[src/rtl/bcd_split_seq_pkg.sv]
// Shared definitions for the sequential binary-to-BCD converter.
package bcd_split_seq_pkg;

  localparam int BCD_W = 4;

  typedef enum logic [1:0] {
    ST_IDLE = 2'd0,
    ST_CONV = 2'd1,
    ST_DONE = 2'd2
  } state_t;

endpackage

[src/rtl/bcd_split_seq_adj3.sv]
// Per-digit shift-and-add-3 correction: values 5..15 get +3, modulo 16.
module bcd_adj3
  import bcd_split_seq_pkg::*;
(
  input  logic [BCD_W-1:0] val,
  output logic [BCD_W-1:0] adj
);

  always_comb begin
    adj = val;
    if (val >= BCD_W'(5)) adj = val + BCD_W'(3);
  end

endmodule

[src/rtl/bcd_split_seq.sv]
// Iterative binary-to-BCD converter, one input bit per clock, with start/done handshake.
//   state   | meaning
//   IDLE    | waiting for start, outputs hold last result
//   CONV    | shifting one binary bit per cycle into the BCD register
//   DONE    | one-cycle result strobe, may accept a new start
module bcd_split_seq
  import bcd_split_seq_pkg::*;
#(
  parameter int WIDTH  = 5,
  parameter int DIGITS = 2
) (
  input  logic                    clk,
  input  logic                    rst,
  input  logic                    start,
  input  logic [WIDTH-1:0]        bin_in,
  output logic                    busy,
  output logic                    done,
  output logic [BCD_W*DIGITS-1:0] bcd_out,
  output logic                    overflow
);

  localparam int BW = BCD_W * DIGITS;
  localparam int CW = $clog2(WIDTH + 1);

  state_t           state, state_nxt;
  logic [WIDTH-1:0] bin_sr;
  logic [BW-1:0]    bcd_w;
  logic [BW-1:0]    adj;
  logic [BW-1:0]    bcd_shift;
  logic [CW-1:0]    cnt;
  logic             sticky;
  logic             sticky_nxt;
  logic             accept;
  logic             last;

  for (genvar g = 0; g < DIGITS; g++) begin : g_adj
    bcd_adj3 u_adj (
      .val (bcd_w[g*BCD_W +: BCD_W]),
      .adj (adj[g*BCD_W +: BCD_W])
    );
  end

  assign accept     = start && (state == ST_IDLE || state == ST_DONE);
  assign last       = (state == ST_CONV) && (cnt == CW'(1));
  assign bcd_shift  = {adj[BW-2:0], bin_sr[WIDTH-1]};
  // A bit leaving the top digit means the value needs more than DIGITS digits.
  assign sticky_nxt = sticky | adj[BW-1];

  assign busy = (state == ST_CONV);
  assign done = (state == ST_DONE);

  always_ff @(posedge clk) begin
    if (rst) state <= ST_IDLE;
    else     state <= state_nxt;
  end

  always_comb begin
    state_nxt = state;
    case (state)
      ST_IDLE: if (start) state_nxt = ST_CONV;
      ST_CONV: if (cnt == CW'(1)) state_nxt = ST_DONE;
      ST_DONE: state_nxt = start ? ST_CONV : ST_IDLE;
      default: state_nxt = ST_IDLE;
    endcase
  end

  always_ff @(posedge clk) begin
    if (rst) begin
      bin_sr   <= '0;
      bcd_w    <= '0;
      cnt      <= '0;
      sticky   <= 1'b0;
      bcd_out  <= '0;
      overflow <= 1'b0;
    end else if (accept) begin
      bin_sr <= bin_in;
      bcd_w  <= '0;
      cnt    <= CW'(WIDTH);
      sticky <= 1'b0;
    end else if (state == ST_CONV) begin
      bin_sr <= bin_sr << 1;
      bcd_w  <= bcd_shift;
      cnt    <= cnt - CW'(1);
      sticky <= sticky_nxt;
      if (last) begin
        bcd_out  <= sticky_nxt ? {DIGITS{4'h9}} : bcd_shift;
        overflow <= sticky_nxt;
      end
    end
  end

endmodule

[config.mk]
export PLATFORM = ihp-sg13g2
export DESIGN_NAME = bcd_split_seq
export DESIGN_NICKNAME = d
export VERILOG_FILES = /design/src/rtl/bcd_split_seq_pkg.sv /design/src/rtl/bcd_split_seq_adj3.sv /design/src/rtl/bcd_split_seq.sv
export SDC_FILE = /design/constraint.sdc
export NUM_CORES = 1
export LEC_CHECK = 0
export BUFFER_PORTS_ARGS = -buffer_cell sg13g2_buf_2
export CAP_MARGIN = 0
export CORE_UTILIZATION = 33
export CTS_CLUSTER_SIZE = 6
export DETAILED_ROUTE_END_ITERATION = 10
export SLEW_MARGIN = 30
export SYNTH_ARGS = -nofsm -noshare
export SYNTH_HDL_FRONTEND = slang
export SYNTH_HIERARCHICAL = 1
export SYNTH_SLANG_ARGS = --single-unit
export TNS_END_PERCENT = 1
[constraint.sdc]
create_clock -name clk -period 2.15 [get_ports clk]
set_clock_uncertainty 0.2 [all_clocks]
set_input_delay 0.3225 -clock clk [delete_from_list [all_inputs] [get_ports clk]]
set_output_delay 0.3225 -clock clk [all_outputs]
set_load 0.01 [all_outputs]
======== Yosys cells after proc, flatten, opt, wreduce, memory -nomap -nowiden ========
Cells that the tools add are included.
cells by class
  $add $sub $neg .......................... 3
  multiply operators ...................... 0
  divide/modulo/power cells ............... 0
  magnitude comparators ................... 2
  equal/unequal tests ..................... 5
  shift operators ......................... 0
  mux-type cells .......................... 11
  bitwise operators ....................... 2
  reduce and logical (&&, ||, !) cells .... 8
operators by type and width
  operator                                               number
  2-to-1 mux 5 bit                                       2
  adder 4 x 2 -> 4 bit, second input constant            2
  >= comparator 4 x 3 -> 1 bit, second input constant    2
  2-to-1 mux 4 bit                                       2
  2-to-1 mux 8 bit                                       1
  2-to-1 mux 3 bit                                       2
  one-hot mux 2 bit (3 select lines)                     1
  2-to-1 mux 2 bit                                       2
  equality test 3 x 1 -> 1 bit, second input constant    1
  AND reduction 3 bit                                    1
  subtractor 3 x 1 -> 3 bit, second input constant       1
  equality test 2 x 1 -> 1 bit, second input constant    1
  equality test 2 bit, second input constant             1
  logical AND 1 bit                                      2
  zero test 2 bit                                        1
  inequality test 2 x 1 -> 1 bit, second input constant  1
  inequality test 2 bit, second input constant           1
  AND reduction 2 bit                                    1
  nonzero test 2 bit                                     1
  OR reduction 2 bit                                     1
  logical OR 1 bit                                       1
  2-to-1 mux 1 bit                                       1
  NOT 1 bit                                              1
  bitwise OR 1 bit                                       1
storage, ports and cells
  flip-flop bits (word level) ............. 28
  bits in latches ......................... 0
  memory bits (writable) .................. 0
  memory bits (read-only) ................. 0
  input bits .............................. 8
  output and inout port bits .............. 11
  logic and storage cells ................. 39
  memories ................................ 0

======== Logic depth before layout (Yosys ltp) ========
Gate-level depths: netlist of run 1.
  depth in word-level cells ............... 5
  depth in mapped cells ................... 5

======== Hierarchy ========
The synthesis of run 1 kept the hierarchy.
by module, submodules not included
  module         instances  cells an instance  area each (µm²)  seq. area each (µm²)
  bcd_split_seq  1          135                2416.8           1371.7
  bcd_adj3       2          13                 143.3            0.0

======== Least setup slack after synthesis of run 1 ========
OpenSTA, ideal clock, no wires.
  path kind ............................... reg-to-reg
  start point ............................. register bcd_w[5]
  end point ............................... register overflow
  library setup time ...................... 0.118 ns
  arrival time ............................ 0.797 ns
  data required time ...................... 1.832 ns
  path slack .............................. 1.034 ns
  cell stages (with the launch flop) ...... 6
  path buffers ............................ 0
  period minus slack after synthesis ...... 1.116 ns
  cell sequence ........................... dfrbpq_1 o21ai_1 xnor2_1 or2_1 and2_1 mux2_1
between the ends
  word-level cells in the longest chain between the ends .. 3
  elaborated cells between the ends (all ways) .. 4
RTL lines
  element                                                                      RTL line                  RTL
  start, declared                                                              bcd_split_seq.sv:27       logic [BW-1:0] bcd_w;
  start signal, assigned                                                       bcd_split_seq.sv:82       bcd_w <= bcd_shift;
  adder 4 x 2 -> 4 bit / >= comparator 4 x 3 -> 1 bit (equally long branches)  bcd_split_seq_adj3.sv:11  if (val >= BCD_W'(5)) adj = val + BCD_W'(3);
  2-to-1 mux 4 bit (*)                                                         bcd_split_seq_adj3.sv:11
  via adj[7]                                                                   bcd_split_seq.sv:28       logic [BW-1:0] adj;
  bitwise OR 1 bit (*)                                                         bcd_split_seq.sv:47       assign sticky_nxt = sticky | adj[BW-1];
  end signal, assigned                                                         bcd_split_seq.sv:87       overflow <= sticky_nxt;
  end, declared                                                                bcd_split_seq.sv:19       output logic overflow
Mark *: on every way through the listed nets, which the timed path passes. The rest lies on a longest branch.
A chain may end at the register's enable or synchronous reset.

======== Worst setup path after layout of run 1 ========
  start point ............................. register state[0]
  end point ............................... output port busy
between the ends
  word-level cells in the longest chain between the ends .. 1
RTL lines
  element                       RTL line             RTL
  start, declared               bcd_split_seq.sv:25  state_t state, state_nxt;
  start signal, assigned        bcd_split_seq.sv:54  else state <= state_nxt;
  equality test 2 x 1 -> 1 bit  bcd_split_seq.sv:49  assign busy = (state == ST_CONV);
  end, declared                 bcd_split_seq.sv:16  output logic busy,
No other way between the ends.

==> flow_metrics.env, run 1 <==
export IMPL_status="finished, final reports clean"
export IMPL_max_slew_margin_rel=0.837
export IMPL_layout_common_cells="28 x dfrbpq_1, 28 x tiehi, 18 x nand2_1, 18 x buf_2, 15 x nor2b_1"
export IMPL_post_drt_wl_per_cell_um=19.5
export IMPL_path_buf_inv=2
export IMPL_cts_hold_buf=0
export IMPL_path_cells="nand2b_1 > inv_2 > buf_2"
export IMPL_critPathSlowestCell="dfrbpq_1"
export IMPL_worst_ir_drop_vdd_mv=3.13
export IMPL_drt_total_wl_um=4160
export IMPL_fp_row_count=23
export IMPL_core_um2=7850
export IMPL_power_frac_seq=0.736
export IMPL_clock_sinks=28
export IMPL_synth_comb_area_leader="simple AND/OR/NAND/NOR gates"
export IMPL_cp_top_family="buffers and inverters"
export IMPL_post_synth_instance_area_um2=2700
export IMPL_clock_latency_ns=0.19
export IMPL_root_buffer="buf_4"
export IMPL_comb_power_share=0.072
export IMPL_start_kind="flip-flop"
export IMPL_power_density_nw_per_um2=317
export IMPL_drv_slew=0
export IMPL_htreeDepth=2
export IMPL_p_sw_mw=0.158
export IMPL_synth_xor_area_share=0.0161
export IMPL_fp_dieH_um=126
export IMPL_multi_input_area_um2=1210
export IMPL_yosysSeqAreaShare=0.507
export IMPL_fanout_violations=0
export IMPL_ys_warnings_count=5
export IMPL_drtPass1Iterations=4
export IMPL_seq_area_um2=1370
export IMPL_crit_fanout=7
export IMPL_ios=19
export IMPL_p_total_mw=0.997
export IMPL_die_w_um=126
export IMPL_arrival_ns=0.86
export IMPL_yosys_area_top_type_share=0.507
export IMPL_path_class="reg -> out"
export IMPL_grtUsageTotal=0.0399
export IMPL_cts_tree="done"
export IMPL_numPortBuffers=18
export IMPL_maxCapViolCount=0
export IMPL_synth_mux_area_frac=0.102
export IMPL_grt_max_degree=9
export IMPL_area_delta_synth_final_pct=16.4
export IMPL_period_minus_slack_ns=1.38
export IMPL_crit_path_end_kind="primary output"
export IMPL_fmaxAchievable_mhz=722
export IMPL_syn_area_per_cell_um2=16.8
export IMPL_slowest_delay_ns=0.24
export IMPL_nets=224
export IMPL_grt_pass1_vias=1183
export IMPL_p_leak_nw=303
export IMPL_fp_dieArea_um2=15800
export IMPL_grt_pass1_wl_um=6980
export IMPL_numCtsBuffers=5
export IMPL_hpwl_um=3280
export IMPL_p_int_mw=0.838
export IMPL_setup_viol=0
export IMPL_clock_path_buffers=2
export IMPL_antenna_cells=0
export IMPL_gp_congestion=0.470
export IMPL_drc=0
export IMPL_synth_area_leaders="dfrbpq_1 51%, mux2_1 8.7%, nor2b_1 5.0%"
export IMPL_hold_path_class="reg -> reg"
export IMPL_layout_drive_gt1_share=0.145
export IMPL_netlist_instances=161
export IMPL_worst_slew_pin_slew_ns=0.409
export IMPL_ctsResizeCount=0
export IMPL_synth_top_cell_by_area="dfrbpq_1"
export IMPL_drtAntennaViolNets=0
export IMPL_initial_core_util=0.345
export IMPL_clkPwrFrac=0.192
export IMPL_p_sw_frac=0.159
export IMPL_ys_seq_elements=28
export IMPL_ys_types=27
export IMPL_clk_pin_slew_ns=0.05
export IMPL_synth_simple_gate_area_share=0.226
export IMPL_period_share=0.644
export IMPL_tns_ns=0
export IMPL_via_count=1134
export IMPL_antenna_found_initial=0
export IMPL_required_ns=1.63
export IMPL_hold_violations=0
export IMPL_routed_via_density=5.30
export IMPL_rsz0062_at_grt="no"
export IMPL_postCtsSetupBuffers=0
export IMPL_synth_compound_area_frac=0.103
export IMPL_overflow=0
export IMPL_nWellTaps=0
export IMPL_n_fill_cell=504
export IMPL_drtIter0Drc=42
[per-layer routing]
layer | vias to the layer above | track usage | wire length [µm]
Metal1 | 645 | - | -
Metal2 | 482 | 0.100 | 2260
Metal3 | 7 | 0.0637 | 1860
Metal4 | 0 | 0 | 48
Metal5 | - | 0 | 0
[final cells by class]
class,instances,share of cell area
clock buffer,5,0.0231
inverter,14,0.0248
multi-input combinational,114,0.384
sequential,28,0.436
tie,28,0.0646
timing repair buffer,25,0.0681
[state kept, by name, indices dropped and copies added, names as in the netlist]
name and count:
overflow 1, state 2, sticky 1, bin_sr 5
bcd_w 8, cnt 3, bcd_out 8
[tightest hold or removal path, cell delays in order (launching register included)]
cell,delay [ns]
dfrbpq_1,0.17
inv_1,0.04
a221oi_1,0.06
[path summary, 6_finish.rpt]
check | startpoint | to | slack, ns | depth (start not counted)
setup / recovery | state[0] | busy | 0.77 | 3
hold / removal | bin_sr[3] | bin_sr[4] | 0.11 | 2
setup reg to reg | bcd_w[4] | overflow | 0.89 | 5
hold reg to reg | bin_sr[3] | bin_sr[4] | 0.11 | 2
[synth_stat cells, drive strengths merged]
| library cell | n |
|---|---|
| dfrbpq | 28 |
| xnor2 | 3 |
| a22oi | 2 |
| and2 | 1 |
| inv | 14 |
| nor2b | 15 |
| a21o | 2 |
| nor3 | 11 |
| nand2 | 19 |
| or2 | 3 |
| or4 | 1 |
| a221oi | 4 |
| buf | 4 |
| nor4 | 1 |
| o21ai | 7 |
| and3 | 3 |
| mux2 | 15 |
| nor2 | 11 |
| tiehi | 1 |
| a21oi | 12 |
| nand2b | 4 |
[metrics by stage]
step	worst slack, ns	utilization	instance area (µm²)	cells	hold slack, ns
after floorplan	1.03	-	2900	188	0.0797
after global placement	0.905	0.392	3070	209	0.0879
after detailed placement	0.893	0.392	3070	209	0.0960
after CTS	0.745	0.401	3150	214	0.110
after global routing	0.659	0.401	3150	214	0.137
final	0.766	0.401	3150	214	0.108
[power groups by stage]
stage | registers, mW | clock network, mW | logic (mW)
after global placement | 0.743 | 0 | 0.0709
final | 0.733 | 0.192 | 0.0716
after floorplan | 0.741 | 0 | 0.0527
after global routing | 0.734 | 0.221 | 0.0812
after detailed placement | 0.743 | 0 | 0.0716
after CTS | 0.733 | 0.202 | 0.0719
[kinds of logic after synthesis]
kind of cell	Yosys count
xor gates and xnor gates	3
and+or+nand+nor	69
other	1
muxes	15
buffers and inverters	18
DFF	28
AOI/OAI and AO/OA	27
Note: power is estimated with default switching activity, not from simulation.
==> run 2, diff against run 1 <==
==> constraint.sdc (replaced) <==
create_clock -name clk -period 1.45 [get_ports clk]
set_clock_uncertainty 0.2 [all_clocks]
set_input_delay 0.2175 -clock clk [delete_from_list [all_inputs] [get_ports clk]]
set_output_delay 0.2175 -clock clk [all_outputs]
set_load 0.01 [all_outputs]
==> run 2 against run 1 <==
Wire length decreased by 1.8%. Die area unchanged. Clock power increased by 48%. Count of clock-buffer cells in the layout unchanged.
==> flow_metrics.env, run 2 (synthesized netlist as in run 1, its figures left out) <==
export IMPL_status="finished, final reports clean"
export IMPL_drc=0
export IMPL_cts_hold_buf=0
export IMPL_overflow=0
export IMPL_metal4_length_um=26
export IMPL_max_slew_margin_rel=0.851
export IMPL_layout_drive_gt1_share=0.147
export IMPL_fanout_violations=0
export IMPL_htreeDepth=2
export IMPL_r2r_end="overflow"
export IMPL_cts_tree="done"
export IMPL_cp_top_family="buffers and inverters"
export IMPL_drv_slew=0
export IMPL_hold_path_class="in -> reg"
export IMPL_p_total_mw=1.48
export IMPL_required_ns=1.03
export IMPL_slowest_delay_ns=0.24
export IMPL_drtAntennaViolNets=0
export IMPL_n_fill_cell=497
export IMPL_fp_row_count=23
export IMPL_postCtsSetupBuffers=0
export IMPL_drt_total_wl_um=4090
export IMPL_drtIter0Drc=53
export IMPL_antenna_found_initial=0
export IMPL_finish_instance_area_um2=3170
export IMPL_wl_metal2_um=2170
export IMPL_grtUsageTotal=0.0384
export IMPL_ios=19
export IMPL_clock_sinks=28
export IMPL_fmaxAchievable_mhz=782
export IMPL_grt_pass1_wl_um=6830
export IMPL_drtPass1Iterations=4
export IMPL_die_w_um=126
export IMPL_timing_reg2reg_worst_path_depth=5
export IMPL_clock_latency_ns=0.20
export IMPL_worst_ir_drop_vdd_mv=4.42
export IMPL_root_buffer="buf_4"
export IMPL_grt_pass1_vias=1212
export IMPL_path_cells="nand2b_1 > inv_2 > buf_2 > buf_2"
export IMPL_nets=227
export IMPL_hpwl_um=3240
export IMPL_worst_slew_pin_slew_ns=0.374
export IMPL_fp_dieArea_um2=15800
export IMPL_period_share=0.882
export IMPL_numPortBuffers=18
export IMPL_post_route_util=0.404
export IMPL_via_count=1138
export IMPL_path_buf_inv=3
export IMPL_placed_area_um2=3100
export IMPL_ctsResizeCount=0
export IMPL_hold_violations=0
export IMPL_initial_core_util=0.345
export IMPL_hp_start="bin_in[1]"
export IMPL_numCtsBuffers=5
export IMPL_maxCapViolCount=0
export IMPL_area_delta_synth_final_pct=17.2
export IMPL_routed_via_density=5.24
export IMPL_power_density_nw_per_um2=468
export IMPL_p_leak_nw=302
export IMPL_hold_path_end="bin_sr[1]"
export IMPL_layout_common_cells="28 x dfrbpq_1, 28 x tiehi, 19 x buf_2"
export IMPL_post_drt_wl_per_cell_um=18.8
export IMPL_arrival_ns=0.86
export IMPL_clock_path_buffers=2
export IMPL_start_kind="flip-flop"
export IMPL_dr_wl_metal3_um=1900
export IMPL_nWellTaps=0
export IMPL_period_minus_slack_ns=1.28
export IMPL_grt_max_degree=9
export IMPL_core_um2=7850
export IMPL_path_class="reg -> out"
export IMPL_fp_dieH_um=126
export IMPL_reg_top3="bcd_out x8, bcd_w x8, bin_sr x5"
export IMPL_r2r_start="bcd_w[4]"
export IMPL_hold_path_depth=3
export IMPL_worst_path_most_repeated_cell="buf_2"
export IMPL_crit_path_end_kind="primary output"
export IMPL_clk_pin_slew_ns=0.05
export IMPL_tns_ns=0
export IMPL_rsz0062_at_grt="no"
export IMPL_critPathSlowestCell="dfrbpq_1"
export IMPL_maxUsedRoutingLayer="Metal4"
export IMPL_r2r_slack_ns=0.20
export IMPL_crit_fanout=7
export IMPL_setup_viol=0
export IMPL_gp_congestion=0.469
export IMPL_antenna_cells=0
[run 2: worst register-to-register path, stage delays in order, from the launching register on]
cell,delay [ns]
dfrbpq_1,0.23
o21ai_1,0.12
xnor2_1,0.22
or2_1,0.17
and2_1,0.11
mux2_1,0.08
[run 2: power by group]
group	internal (mW)	total [mW]	switching, mW
Clock	0.128	0.284	0.156
Combinational	0.0441	0.110	0.0661
Sequential	1.07	1.09	0.0141
Total	1.25	1.48	0.237
[run 2: layout make-up]
class | count | area, µm² | area share
inverters | 14 | 78.0 | 0.0246
repair buffers | 28 | 238 | 0.0750
tie cells | 28 | 203 | 0.0641
multi-input cells | 114 | 1210 | 0.381
clock buffers | 5 | 72.6 | 0.0229
flip-flops and latches | 28 | 1370 | 0.433
[run 2: stage by stage]
step / std cells / setup slack (ns) / hold WS, ns
2_1_floorplan: 188 / 0.334 / 0.0797
3_3_place_gp: 212 / 0.265 / 0.0937
3_5_place_dp: 212 / 0.249 / 0.101
4_1_cts: 217 / 0.153 / 0.0297
5_1_grt: 217 / 0.0866 / 0.0505
6_report: 217 / 0.171 / 0.0356
[run 2: worst max path at each step]
stage              from         end  slack [ns]  cells past startpoint
5_1_grt        bcd_w[4]  bcd_out[6]        0.09                      5
4_1_cts        state[0]        busy        0.15                      4
3_3_place_gp        rst    bcd_w[3]        0.27                      5
6_report       state[0]        busy        0.17                      4
3_5_place_dp   bcd_w[4]    overflow        0.25                      5
2_1_floorplan  bcd_w[5]    overflow        0.33                      5
[run 2: layer usage]
metal | vias to the layer above | GRT usage
Metal1 | 650 | -
Metal2 | 480 | 0.0924
Metal3 | 8 | 0.0644
Metal4 | 0 | 0
Metal5 | - | 0
==> run 3, diff against run 2 <==
--- a/config.mk
+++ b/config.mk
@@ -10,6 +10,7 @@
 export CORE_UTILIZATION = 33
 export CTS_CLUSTER_SIZE = 6
 export DETAILED_ROUTE_END_ITERATION = 10
+export MAX_ROUTING_LAYER = Metal4
 export SLEW_MARGIN = 30
 export SYNTH_ARGS = -nofsm -noshare
 export SYNTH_HDL_FRONTEND = slang
==> run 3 against run 2 <==
Highest routed layer unchanged. Largest cell class unchanged. Utilization is the same. Critical path type unchanged. Sequential share of layout area is the same. Critical path depth is the same. Via count grew 0.70%. Die area is the same. Wire length grew 0.22%.
==> flow_metrics.env, run 3 (synthesized netlist as in run 1, its figures left out) <==
export IMPL_status="finished, final reports clean"
export IMPL_fp_dieH_um=126
export IMPL_layout_common_cells="28 x dfrbpq_1, 28 x tiehi, 19 x buf_2"
export IMPL_hold_slack_ns=0.0355
export IMPL_worst_slew_pin_slew_ns=0.374
export IMPL_htreeDepth=2
export IMPL_postCtsSetupBuffers=0
export IMPL_die_w_um=126
export IMPL_cts_hold_buf=0
export IMPL_numCtsBuffers=5
export IMPL_fp_dieArea_um2=15800
export IMPL_p_sw_frac=0.159
export IMPL_wl_metal2_um=2160
export IMPL_worst_ir_drop_vdd_mv=4.43
export IMPL_rsz0062_at_grt="no"
export IMPL_via_count=1146
export IMPL_path_class="reg -> out"
export IMPL_reg_top3="bcd_out x8, bcd_w x8, bin_sr x5"
export IMPL_drv_slew=0
export IMPL_drtPass1Iterations=4
export IMPL_overflow=0
export IMPL_crit_fanout=7
export IMPL_metal4_length_um=53
export IMPL_layout_drive_gt1_share=0.147
export IMPL_dr_wl_metal3_um=1880
export IMPL_maxCapViolCount=0
export IMPL_hold_path_class="in -> reg"
export IMPL_ctsResizeCount=0
export IMPL_clock_sinks=28
export IMPL_max_slew_margin_rel=0.851
export IMPL_clk_pin_slew_ns=0.05
export IMPL_ios=19
export IMPL_root_buffer="buf_4"
export IMPL_tns_ns=0
export IMPL_drtAntennaViolNets=0
export IMPL_start_kind="flip-flop"
export IMPL_finish_instance_area_um2=3170
export IMPL_cts_tree="done"
export IMPL_core_um2=7850
export IMPL_nWellTaps=0
export IMPL_nets=227
export IMPL_drt_total_wl_um=4100
export IMPL_hold_violations=0
export IMPL_grt_pass1_vias=1215
export IMPL_post_drt_wl_per_cell_um=18.9
export IMPL_p_leak_nw=302
export IMPL_period_minus_slack_ns=1.28
export IMPL_routed_via_density=5.28
export IMPL_crit_path_end_kind="primary output"
export IMPL_drc=0
export IMPL_fmaxAchievable_mhz=781
export IMPL_setup_viol=0
export IMPL_clock_path_buffers=2
export IMPL_comb_power_share=0.074
export IMPL_arrival_ns=0.86
export IMPL_drtIter0Drc=70
export IMPL_maxUsedRoutingLayer="Metal4"
export IMPL_antenna_cells=0
export IMPL_fp_row_count=23
export IMPL_p_sw_mw=0.235
export IMPL_antenna_found_initial=0
export IMPL_area_delta_synth_final_pct=17.2
export IMPL_placed_area_um2=3100
export IMPL_fanout_violations=0
export IMPL_clock_latency_ns=0.20
export IMPL_period_share=0.883
export IMPL_p_int_mw=1.25
export IMPL_grt_max_degree=9
export IMPL_grt_pass1_wl_um=6840
export IMPL_hpwl_um=3240
export IMPL_gp_congestion=0.578
export IMPL_power_density_nw_per_um2=467
export IMPL_numPortBuffers=18
export IMPL_initial_core_util=0.345
export IMPL_clkPwrFrac=0.191
export IMPL_grtUsageTotal=0.0536
export IMPL_power_frac_seq=0.735
export IMPL_required_ns=1.03
## run 3: final timing paths
| kind | slack, ns | start | cells past startpoint | end |
|---|---|---|---|---|
| min | 0.04 | bin_in[1] | 3 | bin_sr[1] |
| min reg2reg | 0.12 | bin_sr[3] | 2 | bin_sr[4] |
| max reg2reg | 0.20 | bcd_w[4] | 5 | overflow |
| max | 0.17 | state[0] | 4 | busy |
## run 3: layer usage
layer / vias to the layer above / track usage
Metal1: 649 / -
Metal2: 488 / 0.0927
Metal3: 9 / 0.0644
Metal4: 0 / 0
Metal5: - / -
## run 3: power by group through the flow
stage / logic (mW) / clock network, mW / registers, mW
finish: 0.110 / 0.283 / 1.09
detailed placement: 0.109 / 0 / 1.10
global placement: 0.108 / 0 / 1.10
floorplan: 0.0781 / 0 / 1.10
CTS: 0.110 / 0.294 / 1.09
global route: 0.125 / 0.323 / 1.09
## run 3: cell type report
cell class / count / area [µm²]
Inverter: 14 / 78.0
Fill cell: 497 / 4680
Multi-Input combinational cell: 114 / 1210
Tie cell: 28 / 203
Clock buffer: 5 / 72.6
Timing Repair Buffer: 28 / 238
Sequential cell: 28 / 1370
## run 3: per-stage QoR
step,util,setup slack [ns],cells,power (mW)
after global placement,0.395,0.265,212,1.21
final,0.404,0.170,217,1.48
after CTS,0.404,0.153,217,1.49
after floorplan,-,0.334,188,1.18
after detailed placement,0.395,0.249,212,1.21
after global routing,0.404,0.0888,217,1.54
## run 3: worst max-delay path, cell delays in order (launching register included)
cell,delay [ns]
dfrbpq_1,0.24
nand2b_1,0.10
inv_2,0.08
buf_2,0.14
buf_2,0.10
